## src/rtl/z16_pkg.sv

```systemverilog
// Shared Z16 definitions: opcodes, encoder FSM states, rejection codes and
// immediate range helpers. The decoder imports the same opcode constants.
package z16_pkg;

  typedef enum logic [1:0] {
    ST_IDLE  = 2'd0,
    ST_RUN   = 2'd1,
    ST_WRITE = 2'd2,
    ST_FULL  = 2'd3
  } state_t;

  localparam logic [3:0] OP_ADDI = 4'h9;
  localparam logic [3:0] OP_LD   = 4'hA;
  localparam logic [3:0] OP_ST   = 4'hB;
  localparam logic [3:0] OP_RI_C = 4'hC;
  localparam logic [3:0] OP_RI_D = 4'hD;
  localparam logic [3:0] OP_BR0  = 4'hE;
  localparam logic [3:0] OP_BR1  = 4'hF;

  localparam logic [1:0] ERR_NONE = 2'b00;
  localparam logic [1:0] ERR_IMM  = 2'b01;
  localparam logic [1:0] ERR_REG  = 2'b10;

  // An immediate fits a signed field when every bit above the field MSB
  // repeats the field's sign bit.
  function automatic logic fits_imm8(input logic [15:0] imm);
    return (&imm[15:7]) | ~(|imm[15:7]);
  endfunction

  function automatic logic fits_imm4(input logic [15:0] imm);
    return (&imm[15:3]) | ~(|imm[15:3]);
  endfunction

endpackage

```

## src/rtl/z16_field_packer.sv

```systemverilog
// Combinational Z16 field packer: builds the 16-bit word and reports whether
// the field tuple is encodable, with the rejection code when it is not.
module z16_field_packer
  import z16_pkg::*;
(
  input  logic [3:0]  opcode,
  input  logic [3:0]  rd,
  input  logic [3:0]  rs1,
  input  logic [3:0]  rs2,
  input  logic [15:0] imm,
  output logic [15:0] word,
  output logic        legal,
  output logic [1:0]  err_code
);

  always_comb begin
    word     = {rs2, rs1, rd, opcode};
    legal    = 1'b1;
    err_code = ERR_NONE;
    case (opcode)
      OP_ADDI: begin
        word = {imm[7:0], rd, opcode};
        if (!fits_imm8(imm)) begin
          legal    = 1'b0;
          err_code = ERR_IMM;
        end
      end
      OP_LD, OP_RI_C, OP_RI_D: begin
        word = {imm[3:0], rs1, rd, opcode};
        if (!fits_imm4(imm)) begin
          legal    = 1'b0;
          err_code = ERR_IMM;
        end
      end
      OP_ST: begin
        word = {rs2, rs1, imm[3:0], opcode};
        if (!fits_imm4(imm)) begin
          legal    = 1'b0;
          err_code = ERR_IMM;
        end
      end
      // Branches only have 2-bit register fields; a bad register outranks a bad immediate.
      OP_BR0, OP_BR1: begin
        word = {imm[7:0], rs2[1:0], rs1[1:0], opcode};
        if ((|rs1[3:2]) || (|rs2[3:2])) begin
          legal    = 1'b0;
          err_code = ERR_REG;
        end else if (!fits_imm8(imm)) begin
          legal    = 1'b0;
          err_code = ERR_IMM;
        end
      end
      default: ;
    endcase
  end

endmodule

```

## src/rtl/z16_instr_encoder.sv

```systemverilog
// Z16 instruction encoder: accepts field tuples, packs them and streams the
// words into instruction memory at consecutive addresses from a base.
module z16_instr_encoder
  import z16_pkg::*;
#(
  parameter int ADDR_W = 8
) (
  input  logic              i_clk,
  input  logic              i_rst,
  input  logic              i_start,
  input  logic [ADDR_W-1:0] i_base_addr,
  input  logic              i_valid,
  output logic              o_ready,
  input  logic [3:0]        i_opcode,
  input  logic [3:0]        i_rd,
  input  logic [3:0]        i_rs1,
  input  logic [3:0]        i_rs2,
  input  logic [15:0]       i_imm,
  output logic              o_mem_we,
  output logic [ADDR_W-1:0] o_mem_addr,
  output logic [15:0]       o_mem_wdata,
  output logic [ADDR_W:0]   o_count,
  output logic              o_full,
  output logic              o_err,
  output logic [1:0]        o_err_code
);

  state_t            state, next_state;
  logic [ADDR_W-1:0] addr_q;
  logic              accept;
  logic [15:0]       packed_word;
  logic              packed_legal;
  logic [1:0]        packed_code;

  z16_field_packer u_packer (
    .opcode   (i_opcode),
    .rd       (i_rd),
    .rs1      (i_rs1),
    .rs2      (i_rs2),
    .imm      (i_imm),
    .word     (packed_word),
    .legal    (packed_legal),
    .err_code (packed_code)
  );

  assign o_ready  = (state == ST_RUN);
  assign o_mem_we = (state == ST_WRITE);
  assign o_full   = (state == ST_FULL);

  // i_start always wins: it re-arms from any state except IDLE-less reset.
  always_comb begin
    next_state = state;
    accept     = 1'b0;
    case (state)
      ST_IDLE: if (i_start) next_state = ST_RUN;
      ST_RUN: begin
        if (i_start) begin
          next_state = ST_RUN;
        end else if (i_valid) begin
          accept = 1'b1;
          if (packed_legal) next_state = ST_WRITE;
        end
      end
      ST_WRITE: begin
        if (i_start)                          next_state = ST_RUN;
        else if (o_mem_addr == {ADDR_W{1'b1}}) next_state = ST_FULL;
        else                                  next_state = ST_RUN;
      end
      ST_FULL: if (i_start) next_state = ST_RUN;
      default: next_state = ST_IDLE;
    endcase
  end

  always_ff @(posedge i_clk) begin
    if (i_rst) begin
      state       <= ST_IDLE;
      addr_q      <= '0;
      o_count     <= '0;
      o_err       <= 1'b0;
      o_err_code  <= ERR_NONE;
      o_mem_addr  <= '0;
      o_mem_wdata <= '0;
    end else begin
      state <= next_state;
      if (i_start) begin
        addr_q     <= i_base_addr;
        o_count    <= '0;
        o_err      <= 1'b0;
        o_err_code <= ERR_NONE;
      end else if (state == ST_WRITE) begin
        addr_q  <= addr_q + 1'b1;
        o_count <= o_count + 1'b1;
      end
      // Only the first rejection since arming is remembered in the code.
      if (accept) begin
        if (packed_legal) begin
          o_mem_addr  <= addr_q;
          o_mem_wdata <= packed_word;
        end else begin
          o_err <= 1'b1;
          if (!o_err) o_err_code <= packed_code;
        end
      end
    end
  end

endmodule
```

## config.mk

```make
export PLATFORM = asap7
export DESIGN_NAME = z16_instr_encoder
export DESIGN_NICKNAME = d
export VERILOG_FILES = /design/src/rtl/z16_pkg.sv /design/src/rtl/z16_field_packer.sv /design/src/rtl/z16_instr_encoder.sv
export SDC_FILE = /design/constraint.sdc
export NUM_CORES = 1
export LEC_CHECK = 0
export CAP_MARGIN = 20
export CORE_AREA = 1 1 12.9 14.2
export CORNER = BC
export CTS_BUF_LIST = BUFx16f_ASAP7_75t_R
export CTS_CLUSTER_SIZE = 8
export DETAILED_ROUTE_END_ITERATION = 10
export DIE_AREA = 0 0 13.9 15.2
export DONT_BUFFER_PORTS = 1
export PLACE_DENSITY_LB_ADDON = 0.08
export SLEW_MARGIN = 0
export SYNTH_ARGS = -nofsm -noshare
export SYNTH_HDL_FRONTEND = slang
export SYNTH_HIERARCHICAL = 1
export SYNTH_MINIMUM_KEEP_SIZE = 0
export SYNTH_SLANG_ARGS = --single-unit
```

## constraint.sdc

```tcl
# times in ps, capacitances in fF
create_clock -name i_clk -period 270 [get_ports i_clk]
set_input_delay 40.5 -clock i_clk [delete_from_list [all_inputs] [get_ports i_clk]]
set_output_delay 40.5 -clock i_clk [all_outputs]
set_load 10 [all_outputs]
```

==> impl_results.md, run 1 <==
- Outcome: completed
- Synth Register Bits: 46
- Max Clk Rate: 4.48 GHz
- CP max FO: 13
- Via Count: ~2,700
- Area growth syn-to-layout: 8.93%
- First DRT Iteration DRCs: approximately 50
- Worst hold margin: 3.15 ps
- Placer Congestion: 0.526
- Reg2Reg Setup Slack: 97 ps
- Hold_sp: i_rst
- Yosys cell types: 40
- Post-DRT Antenna Nets: 0
- PostCTS Resize Cnt: 0
- CTS Root Cell: BUFx16f
- Remaining global-route overflow: 0
- Wirelength, routed: 946 um
- Synth Warn #: 33
- Syn_nets: 354
- Synth Flop Type: DFFHQNx1
- CP required: 292 ps
- CP Buf/Inv Count: 1
- VDD IR max: approximately 4.6 mV
- Fraction of registers with async set/reset: 0%
- Crit path largest cell delay: around 37 ps
- Final min period: 223 ps
- CP cell instances: OR4x1 > OR4x1 > OA211x2 > OAI22x1 > NAND2x1 > OR4x1 > BUFx3 > NAND2x1 > OA211x2
- Worst reg-to-reg path cell count: 4
- Initial Util: 24.6%
- Worst Hold End: state[1]
- Syn_area_per_cell: 0.122 um2
- Clock share of power: 46.4%
- First-pass GRT wire length: between 1 and 1.5 mm
- Fin. Hold Viols: 0
- Drt via density: 6.80
- Ant. Diodes: 0
- Nets@finish: roughly 350
- DRC Markers: 0
- Comb pwr share: 12.3%
- Register share of total power: 41.3%
- Clock Tree Buf Depth: 2
- Max Clock Skew: 1.86 ps
- CTS tree: built
- Clock slew at the register clock pins of the worst setup and hold paths: 10 ps
- Hold buffer count at cts: 0
- Final Slew Violations: 0
- Worst hold path cell count: 1
- Die height: 15.2 um
- Largest net degree at the start of global routing: 20
- Row cnt: 48
- H-tree depth: 2
- Post-Syn Instances: 310
- RSZ-0062 raised after global routing: no
- Worst rel slew slack: 75.5%
- Worst setup EP type: register
- Final worst-path cycle share: 82.7%
- Setup-failing EPs final: 0
- Core Area: 153 um2
- Die area: ~210 um2
- Worst-skew pair later-pin latency: 32 ps
- Reg2reg end: o_mem_addr[4]
- Arr. time, crit path: 245 ps
- Static Leak: 24.9 nW
- Clock Sinks: 46
- Switching power: 169 uW
- Share of layout cells above drive strength 1: 27.8%
- Slowest CP cell: OR4x1
- Pwr/cell area: 16,500 nW/um2
- PortBufs: 0
- Drt wl/cell: 2.38 um
- Int Pwr: 508 uW
- CP Launch Type: input port
- Worst path most repeated cell: OR4x1
- First-pass iteration count of the detailed router: 3
- Critical path's top delay family: simple AND/OR/NAND/NOR gates
- Number of top-level pins: 83
- Post-CTS Setup Inserts: 0
- Sequential area share after synthesis: 35.5%
- Total negative slack: 0 ps
- Synthesized cell area: 37.7 um2
- Vias in the first global route: about 2,600
- Sw Share: about a quarter
- MaxCap Viol Count: 0
- Worst-Margin Slew: 78.4 ps
- Min-Delay Path Class: in2reg
- Total CTS buffers: 5
- Worst r2r src: state[0]
- CP Class: in2reg
- Die X-Extent: 13.9 um
- Post-DP HPWL: 724 um
- Gr usage total: 5.48%
[routing by layer]
layer	up-vias	routed length, um	track usage [%]
M6	0	0	0
M4	39	80	2.51
M7	-	0	0
M1	1049	-	-
M3	127	446	10.8
M5	0	40	1.99
M2	1491	379	11.4
[placed cells by master, fill, tap and decap left out, drive strengths merged]
cell type / count
INV: 57
DFFHQN: 46
NAND2: 32
OA211: 29
AO21: 17
AND3: 15
AND2: 14
OR4: 12
BUF: 12
OR3: 10
AO32: 7
AND4: 6
NOR2: 5
OA21: 5
XNOR2: 5
OR2: 4
OAI21: 4
AO222: 4
OR5: 3
AND5: 2
AOI211: 2
NOR3: 2
AOI21: 2
AO31: 1
AO221: 1
AO22: 1
OA31: 1
NAND3: 1
XOR2: 1
OAI22: 1
[area by class of cell]
cell class | count | area [um2]
Fill cell | 718 | 112
Tap cell | 96 | 2.80
Inverter | 55 | 2.51
Sequential cell | 46 | 13.4
Clock buffer | 6 | 1.92
Timing Repair Buffer | 6 | 0.583
Multi-Input combinational cell | 187 | 19.8
Clock inverter | 2 | 0.117
[state kept, by name (all words and copies together) (netlist names)]
register	cells
state	2
o_err	1
o_count	9
o_mem_addr	8
o_err_code	2
o_mem_wdata	16
addr_q	8
[how the worst max path moves through the flow]
stage	slack, ps	cells past startpoint	endpoint	start
finish	47	9	o_mem_addr[4]	i_imm[10]
CTS	47	9	o_mem_addr[5]	i_imm[10]
global placement	13	9	o_mem_addr[2]	i_imm[10]
floorplan	25	9	o_mem_addr[5]	i_imm[10]
global route	40	9	o_mem_addr[5]	i_imm[10]
detailed placement	10	9	o_mem_addr[5]	i_imm[10]
[cell families after synthesis]
logic type / count (synthesis) / synth area share (%)
and+or+nand+nor: 106 / 26.4
buffers and inverters: 77 / 12.1
AOI/OAI and AO/OA: 75 / 23.4
DFF: 46 / 35.5
xor gates and xnor gates: 6 / 2.59
[per-stage QoR]
stage / cells / utilization [%] / setup WS [ps] / area (um2) / power (mW)
floorplan: 310 / - / 25.1 / 37.7 / 0.371
global placement: 390 / 25.5 / 12.9 / 39.1 / 0.371
detailed placement: 390 / 25.5 / 9.79 / 39.1 / 0.371
CTS: 398 / 26.8 / 47.3 / 41.1 / 0.684
global route: 398 / 26.8 / 39.9 / 41.1 / 0.694
finish: 398 / 26.8 / 46.8 / 41.1 / 0.677
[Yosys cell counts (all sizes together), types with 6 or more instances]
cell    instances  share of area, %
AO21           17               4.0
AND3           15               3.6
AND4            6               1.7
AND2           14               3.2
AO32            7               2.2
INV            55               6.6
OA211          29               9.0
NAND2          32               7.4
DFFHQN         46                36
BUF            22               5.4
OR3            10               2.3
OR4            12               3.2
[power groups by stage]
stage	clock, mW	sequential [mW]	combinational, mW
after global routing	0.327	0.280	0.0873
final	0.314	0.279	0.0833
after global placement	0	0.287	0.0842
after floorplan	0	0.284	0.0872
after CTS	0.320	0.280	0.0844
after detailed placement	0	0.286	0.0842
No activity file was read; power rests on OpenSTA's default activity.
==> run 2: changes to the inputs <==
- ABC_AREA: default -> 1
- CORE_AREA: 1 1 12.9 14.2 -> 1 1 13.9 15.4
- DIE_AREA: 0 0 13.9 15.2 -> 0 0 14.9 16.4
- clock period: 270 -> 220 ps (I/O delays scaled with it)
==> impl_results.md, run 2 <==
- PortBufs: 0
- Filler Cells Inserted: approximately 860
- Largest reg by FF count: o_mem_wdata
- MaxCap Viol Count: 0
- CP max FO: 8
- Worst hold path cell count: 1
- Worst rel slew slack: a little over 70%
- RSZ-0062 raised after global routing: no
- Outcome: completed
- Inst Count DP: 477
- Die height: 16.4 um
- Syn_nets: 413
- Number of top-level pins: 83
- Synth cell count leaders: 56 x INVx1, 46 x DFFHQNx1, 42 x AOI21x1
- Worst-skew pair later-pin latency: 33 ps
- FF+latch area: 13.4 um2
- Final worst slack: about 15 ps
- Initial Util: 24.4%
- Non-Filler Cell Area, Final: 49.7 um2
- Static Leak: 29.9 nW
- Placer Congestion: between 0.5 and 0.6
- Synth Register Bits: 46
- H-tree depth: 2
- Row cnt: between 50 and 60
- Reg2Reg Setup Slack: 46 ps
- Largest net degree at the start of global routing: 32
- Wire length on M2: 410 um
- First-pass iteration count of the detailed router: 4
- Dpl cell area: ~48 um2
- Nets@finish: ~420
- First DRT Iteration DRCs: 24
- First-pass GRT wire length: 1.56 mm
- Fin. Hold Viols: 0
- Place WS: 2.68 ps
- Share of layout cells above drive strength 1: 25.5%
- Die X-Extent: 14.9 um
- VDD IR max: about 6.3 mV
- Worst setup EP type: primary output
- Hold_sp: i_opcode[0]
- Drt via density: 6.03
- Max Clock Skew: between 2 and 2.5 ps
- Count leader, synth: INVx1
- Final min period: between 200 and 250 ps
- Post-DRT Antenna Nets: 0
- Clock slew at the register clock pins of the worst setup and hold paths: between 10 and 15 ps
- Yosys cell types: 29
- WL M3: 476 um
- CP Class: reg2out
- Arr. time, crit path: 172 ps
- Final worst-path cycle share: between 90% and 100%
- Worst Hold End: o_mem_wdata[0]
- Die area: 244 um2
- Non-filler instance count after layout: a little under 500
- Top post-synthesis cells by area: DFFHQNx1 30%, AOI21x1 11%, NAND2x1 7.6%
- Vias in the first global route: 2,864
- Hold buffer count at cts: 0
- Post-DP HPWL: 836 um
- PostCTS Resize Cnt: 0
- Via Count: a little under 3,000
- Max Clk Rate: 4.87 GHz
- Remaining global-route overflow: 0
- Synth Flop Type: DFFHQNx1
- DRC Markers: 0
- Post-synth top area cell: DFFHQNx1
- Min-Delay Path Class: in2reg
- Synth Warn #: 33
- Reg2reg end: addr_q[5]
- Wirelength, routed: 1.02 mm
- Largest register FFs: 16
- Area growth syn-to-layout: 10.9%
- Largest regs: o_mem_wdata: 16 flops, o_count: 9 flops
- CP required: between 150 and 200 ps
- Total design power: 833 uW
- Pwr/cell area: between 15,000 and 20,000 nW/um2
- Commonest non-fill, non-tap cell in the layout: INVx1
- Drt wl/cell: 2.11 um
- Post-CTS Setup Inserts: 0
- Sequential area share after synthesis: roughly 30%
- Synthesized cell area: roughly 45 um2
- Total CTS buffers: 5
- Most frequent cells in the layout: 54 x INVx1, 46 x DFFHQNx1, 42 x AOI21x1, 39 x NAND2x1, 38 x NOR2x1
- Clock Sinks: 46
- Setup-failing EPs final: 0
- Worst r2r src: state[0]
- Core Area: 184 um2
- Worst-Margin Slew: 88.0 ps
- Final Slew Violations: 0
- Worst reg-to-reg path cell count: 5
- Core Util, Final: 27.0%
- CTS Root Cell: BUFx16f
- Syn_area_per_cell: 0.121 um2
- CP Launch Type: register
- Clock Tree Buf Depth: 2
- CTS tree: built
- Gr usage total: approximately 5.2%
- Ant. Diodes: 0
- Area fraction of the dominant cell type after synthesis: 29.9%
- Post-Syn Instances: 369
- M4 wire len: 88 um
- Area taken by multi-input logic gates: 26.5 um2
- Fraction of registers with async set/reset: 0%
## run 2: cell types whose count changed after synthesis, sizes merged, moves of 8 or more
cell and delta:
OR4 -10, OAI21 +15, AND3 -8, AND2 -8
NOR2 +39, AOI21 +40, AOI22 +10, NAND2 +17
OA211 -28, OR3 -10, OA21 +28
## run 2: worst max-delay path by stage
stage,start,to,slack [ps],cells after the start
final,state[0],o_mem_we,15,3
after global routing,state[0],o_mem_we,8,3
after floorplan,i_opcode[2],o_mem_addr[6],-5,13
after detailed placement,i_opcode[0],o_mem_wdata[3],3,13
after CTS,state[0],o_mem_we,12,3
after global placement,i_opcode[3],o_mem_wdata[3],6,13
## run 2: through the flow
step / setup TNS, ps / hold WS, ps
floorplan: -105 / 35.9
global placement: 0 / 36.8
detailed placement: 0 / 37.3
CTS: 0 / 1.17
global route: 0 / 1.23
finish: 0 / 2.40
## run 2: area by class of cell
cell class | instances | share of cell area [%]
clock inverter | 3 | 0.499
tap | 106 | 6.22
inverter | 62 | 5.93
multi-input combinational | 244 | 53.3
sequential | 46 | 27.0
timing repair buffer | 20 | 3.84
clock buffer | 5 | 3.23
## run 2: kinds of logic (layout without fill, tap and decap cells)
family,after synthesis,count (layout),share of synthesized area (%)
AOI/OAI and AO/OA,118,118,29.7
buffers and inverters,79,90,10.9
xor gates and xnor gates,4,4,1.43
DFF,46,46,29.9
and+or+nand+nor,122,122,28.0
## run 2: metal layers
layer / part of all wire [%] / GRT usage [%] / vias to the layer above
M6: 0 / 0 / 0
M2: 40 / 10.9 / 1546
M4: 8.6 / 2.48 / 42
M7: 0 / 0 / -
M1: - / - / 1205
M3: 46 / 10.0 / 138
M5: 4.7 / 1.89 / 0
## run 2: worst max-delay path, cell delays in order, from the launching register on
cell and delay [ps]:
DFFHQNx1 58, NAND2x2 34, INVx4 18, BUFx3 26
## run 2: report_power, final
group	internal [mW]	total, mW	switching (mW)
Sequential	0.331	0.343	0.0119
Clock	0.215	0.357	0.142
Combinational	0.0481	0.132	0.0844
==> run 3: changes to the inputs <==
- ABC_AREA: 1 -> default
- CORE_AREA: 1 1 13.9 15.4 -> 1 1 12.9 14.2
- DIE_AREA: 0 0 14.9 16.4 -> 0 0 13.9 15.2
==> impl_results.md, run 3 (synthesized netlist as in run 1, its figures left out) <==
- Outcome: completed
- Static Leak: approximately 25 nW
- First-pass iteration count of the detailed router: 3
- Largest register FFs: 16
- Ant. Diodes: 0
- Final Slew Violations: 0
- Inst Count DP: just under 400
- Fin. Hold Viols: 0
- Placer Congestion: 0.547
- Core Area: 153 um2
- Via Count: about 2,700
- Place WS: -24.3 ps
- Largest net degree at the start of global routing: 22
- Worst reg-to-reg path cell count: 4
- Total CTS buffers: 5
- CP cell instances: OR4x1 > OR4x1 > OA211x2 > OAI22x1 > NAND2x1 > OR4x1 > BUFx3 > NAND2x1 > OA211x2
- Number of top-level pins: between 80 and 90
- Post-DP HPWL: 721 um
- Clock slew at the register clock pins of the worst setup and hold paths: 9 ps
- Die area: around 210 um2
- Pwr/cell area: 19,000 nW/um2
- Largest reg by FF count: o_mem_wdata
- H-tree depth: 2
- WL M3: roughly 430 um
- Clock Tree Buf Depth: 2
- Max Clock Skew: 2.56 ps
- Total design power: 788 uW
- Drt via density: 6.58
- Final worst slack: 13.1 ps
- MaxCap Viol Count: 0
- PostCTS Resize Cnt: 0
- Die X-Extent: about 14 um
- Die height: 15.2 um
- Setup-failing EPs final: 0
- First-pass GRT wire length: 1.42 mm
- Slowest CP cell: OR4x1
- Max Clk Rate: 4.83 GHz
- Core Util, Final: 27.1%
- Gr usage total: 5.41%
- Worst path most repeated cell: OR4x1
- Post-CTS Setup Inserts: 0
- CTS Root Cell: BUFx16f
- Non-filler instance count after layout: 406
- Initial Util: about a quarter
- Final worst-path cycle share: 94.0%
- Largest regs: o_mem_wdata: 16 flops, o_count: 9 flops
- CP max FO: 14
- Area growth syn-to-layout: 9.97%
- Crit path largest cell delay: 35 ps
- CP Launch Type: input port
- Worst hold margin: 2.39 ps
- Post-DRT Antenna Nets: 0
- Arr. time, crit path: 229 ps
- Min-Delay Path Class: in2reg
- Vias in the first global route: between 2,000 and 3,000
- Final min period: 207 ps
- First DRT Iteration DRCs: 81
- Most frequent cells in the layout: 53 x INVx1, 46 x DFFHQNx1, 32 x NAND2x1, 29 x OA211x2, 16 x AO21x1
- CP required: ~240 ps
- Non-Filler Cell Area, Final: 41.5 um2
- Drt wl/cell: 2.28 um
- CTS tree: built
- Wire length on M2: 361 um
- Worst rel slew slack: 75.8%
- Dpl cell area: 39.6 um2
- Total negative slack: 0 ps
- Hold buffer count at cts: 2
- Commonest non-fill, non-tap cell in the layout: INVx1
- Remaining global-route overflow: 0
- Row cnt: 48
- DRC Markers: 0
- VDD IR max: 4.90 mV
- M4 wire len: 100 um
- Nets@finish: 353
- Share of layout cells above drive strength 1: 29.4%
- RSZ-0062 raised after global routing: no
- CP Class: in2reg
- PortBufs: 0
- Worst hold path cell count: 1
- Worst-skew pair later-pin latency: 33 ps
- Wirelength, routed: 924 um
- Worst setup EP type: register
- Worst-Margin Slew: 77.6 ps
- Clock Sinks: 46
run 3: cell types whose count changed in the layout (fill, tap and decap cells not counted), sizes merged, moves of 10 or more:
cell and delta:
NAND2 -17, OAI21 -15, AOI22 -10, OA21 -28, AOI21 -40, NOR2 -39, OR3 +10, OA211 +28
OR4 +10
run 3: worst paths after layout:
path	startpoint	end	slack (ps)
worst min-delay path	i_base_addr[7]	addr_q[7]	2
worst min register to register	o_count[1]	o_count[1]	48
worst max-delay path	i_imm[10]	o_mem_wdata[11]	13
worst max register to register	state[0]	o_mem_wdata[11]	48
run 3: cell type report:
| cell class | count | area (um2) |
|---|---|---|
| Multi-Input combinational cell | 187 | 19.8 |
| Inverter | 55 | 2.51 |
| Clock buffer | 5 | 1.60 |
| Fill cell | 727 | 112 |
| Sequential cell | 46 | 13.4 |
| Timing Repair Buffer | 14 | 1.25 |
| Tap cell | 96 | 2.80 |
| Clock inverter | 3 | 0.160 |
run 3: power by group:
part | internal [mW] | total (mW) | leakage [nW] | switching, mW
Combinational | 0.0423 | 0.105 | 16.0 | 0.0629
Sequential | 0.332 | 0.343 | 7.54 | 0.0112
Clock | 0.211 | 0.339 | 1.71 | 0.128
run 3: routing by layer:
layer	vias to the layer above	GRT usage, %	part of all wire (%)
M3	130	10.4	46
M5	0	1.72	3.9
M7	-	0	0
M1	1065	-	-
M4	40	3.14	11
M2	1437	11.2	39
M6	0	0	0
run 3: worst max-delay path: cells and delay by family:
kind | cells | cell delay (ps)
AND/OR/NAND/NOR | 5 | 109
AO/OA/AOI/OAI | 3 | 59
buffers and inverters | 1 | 27
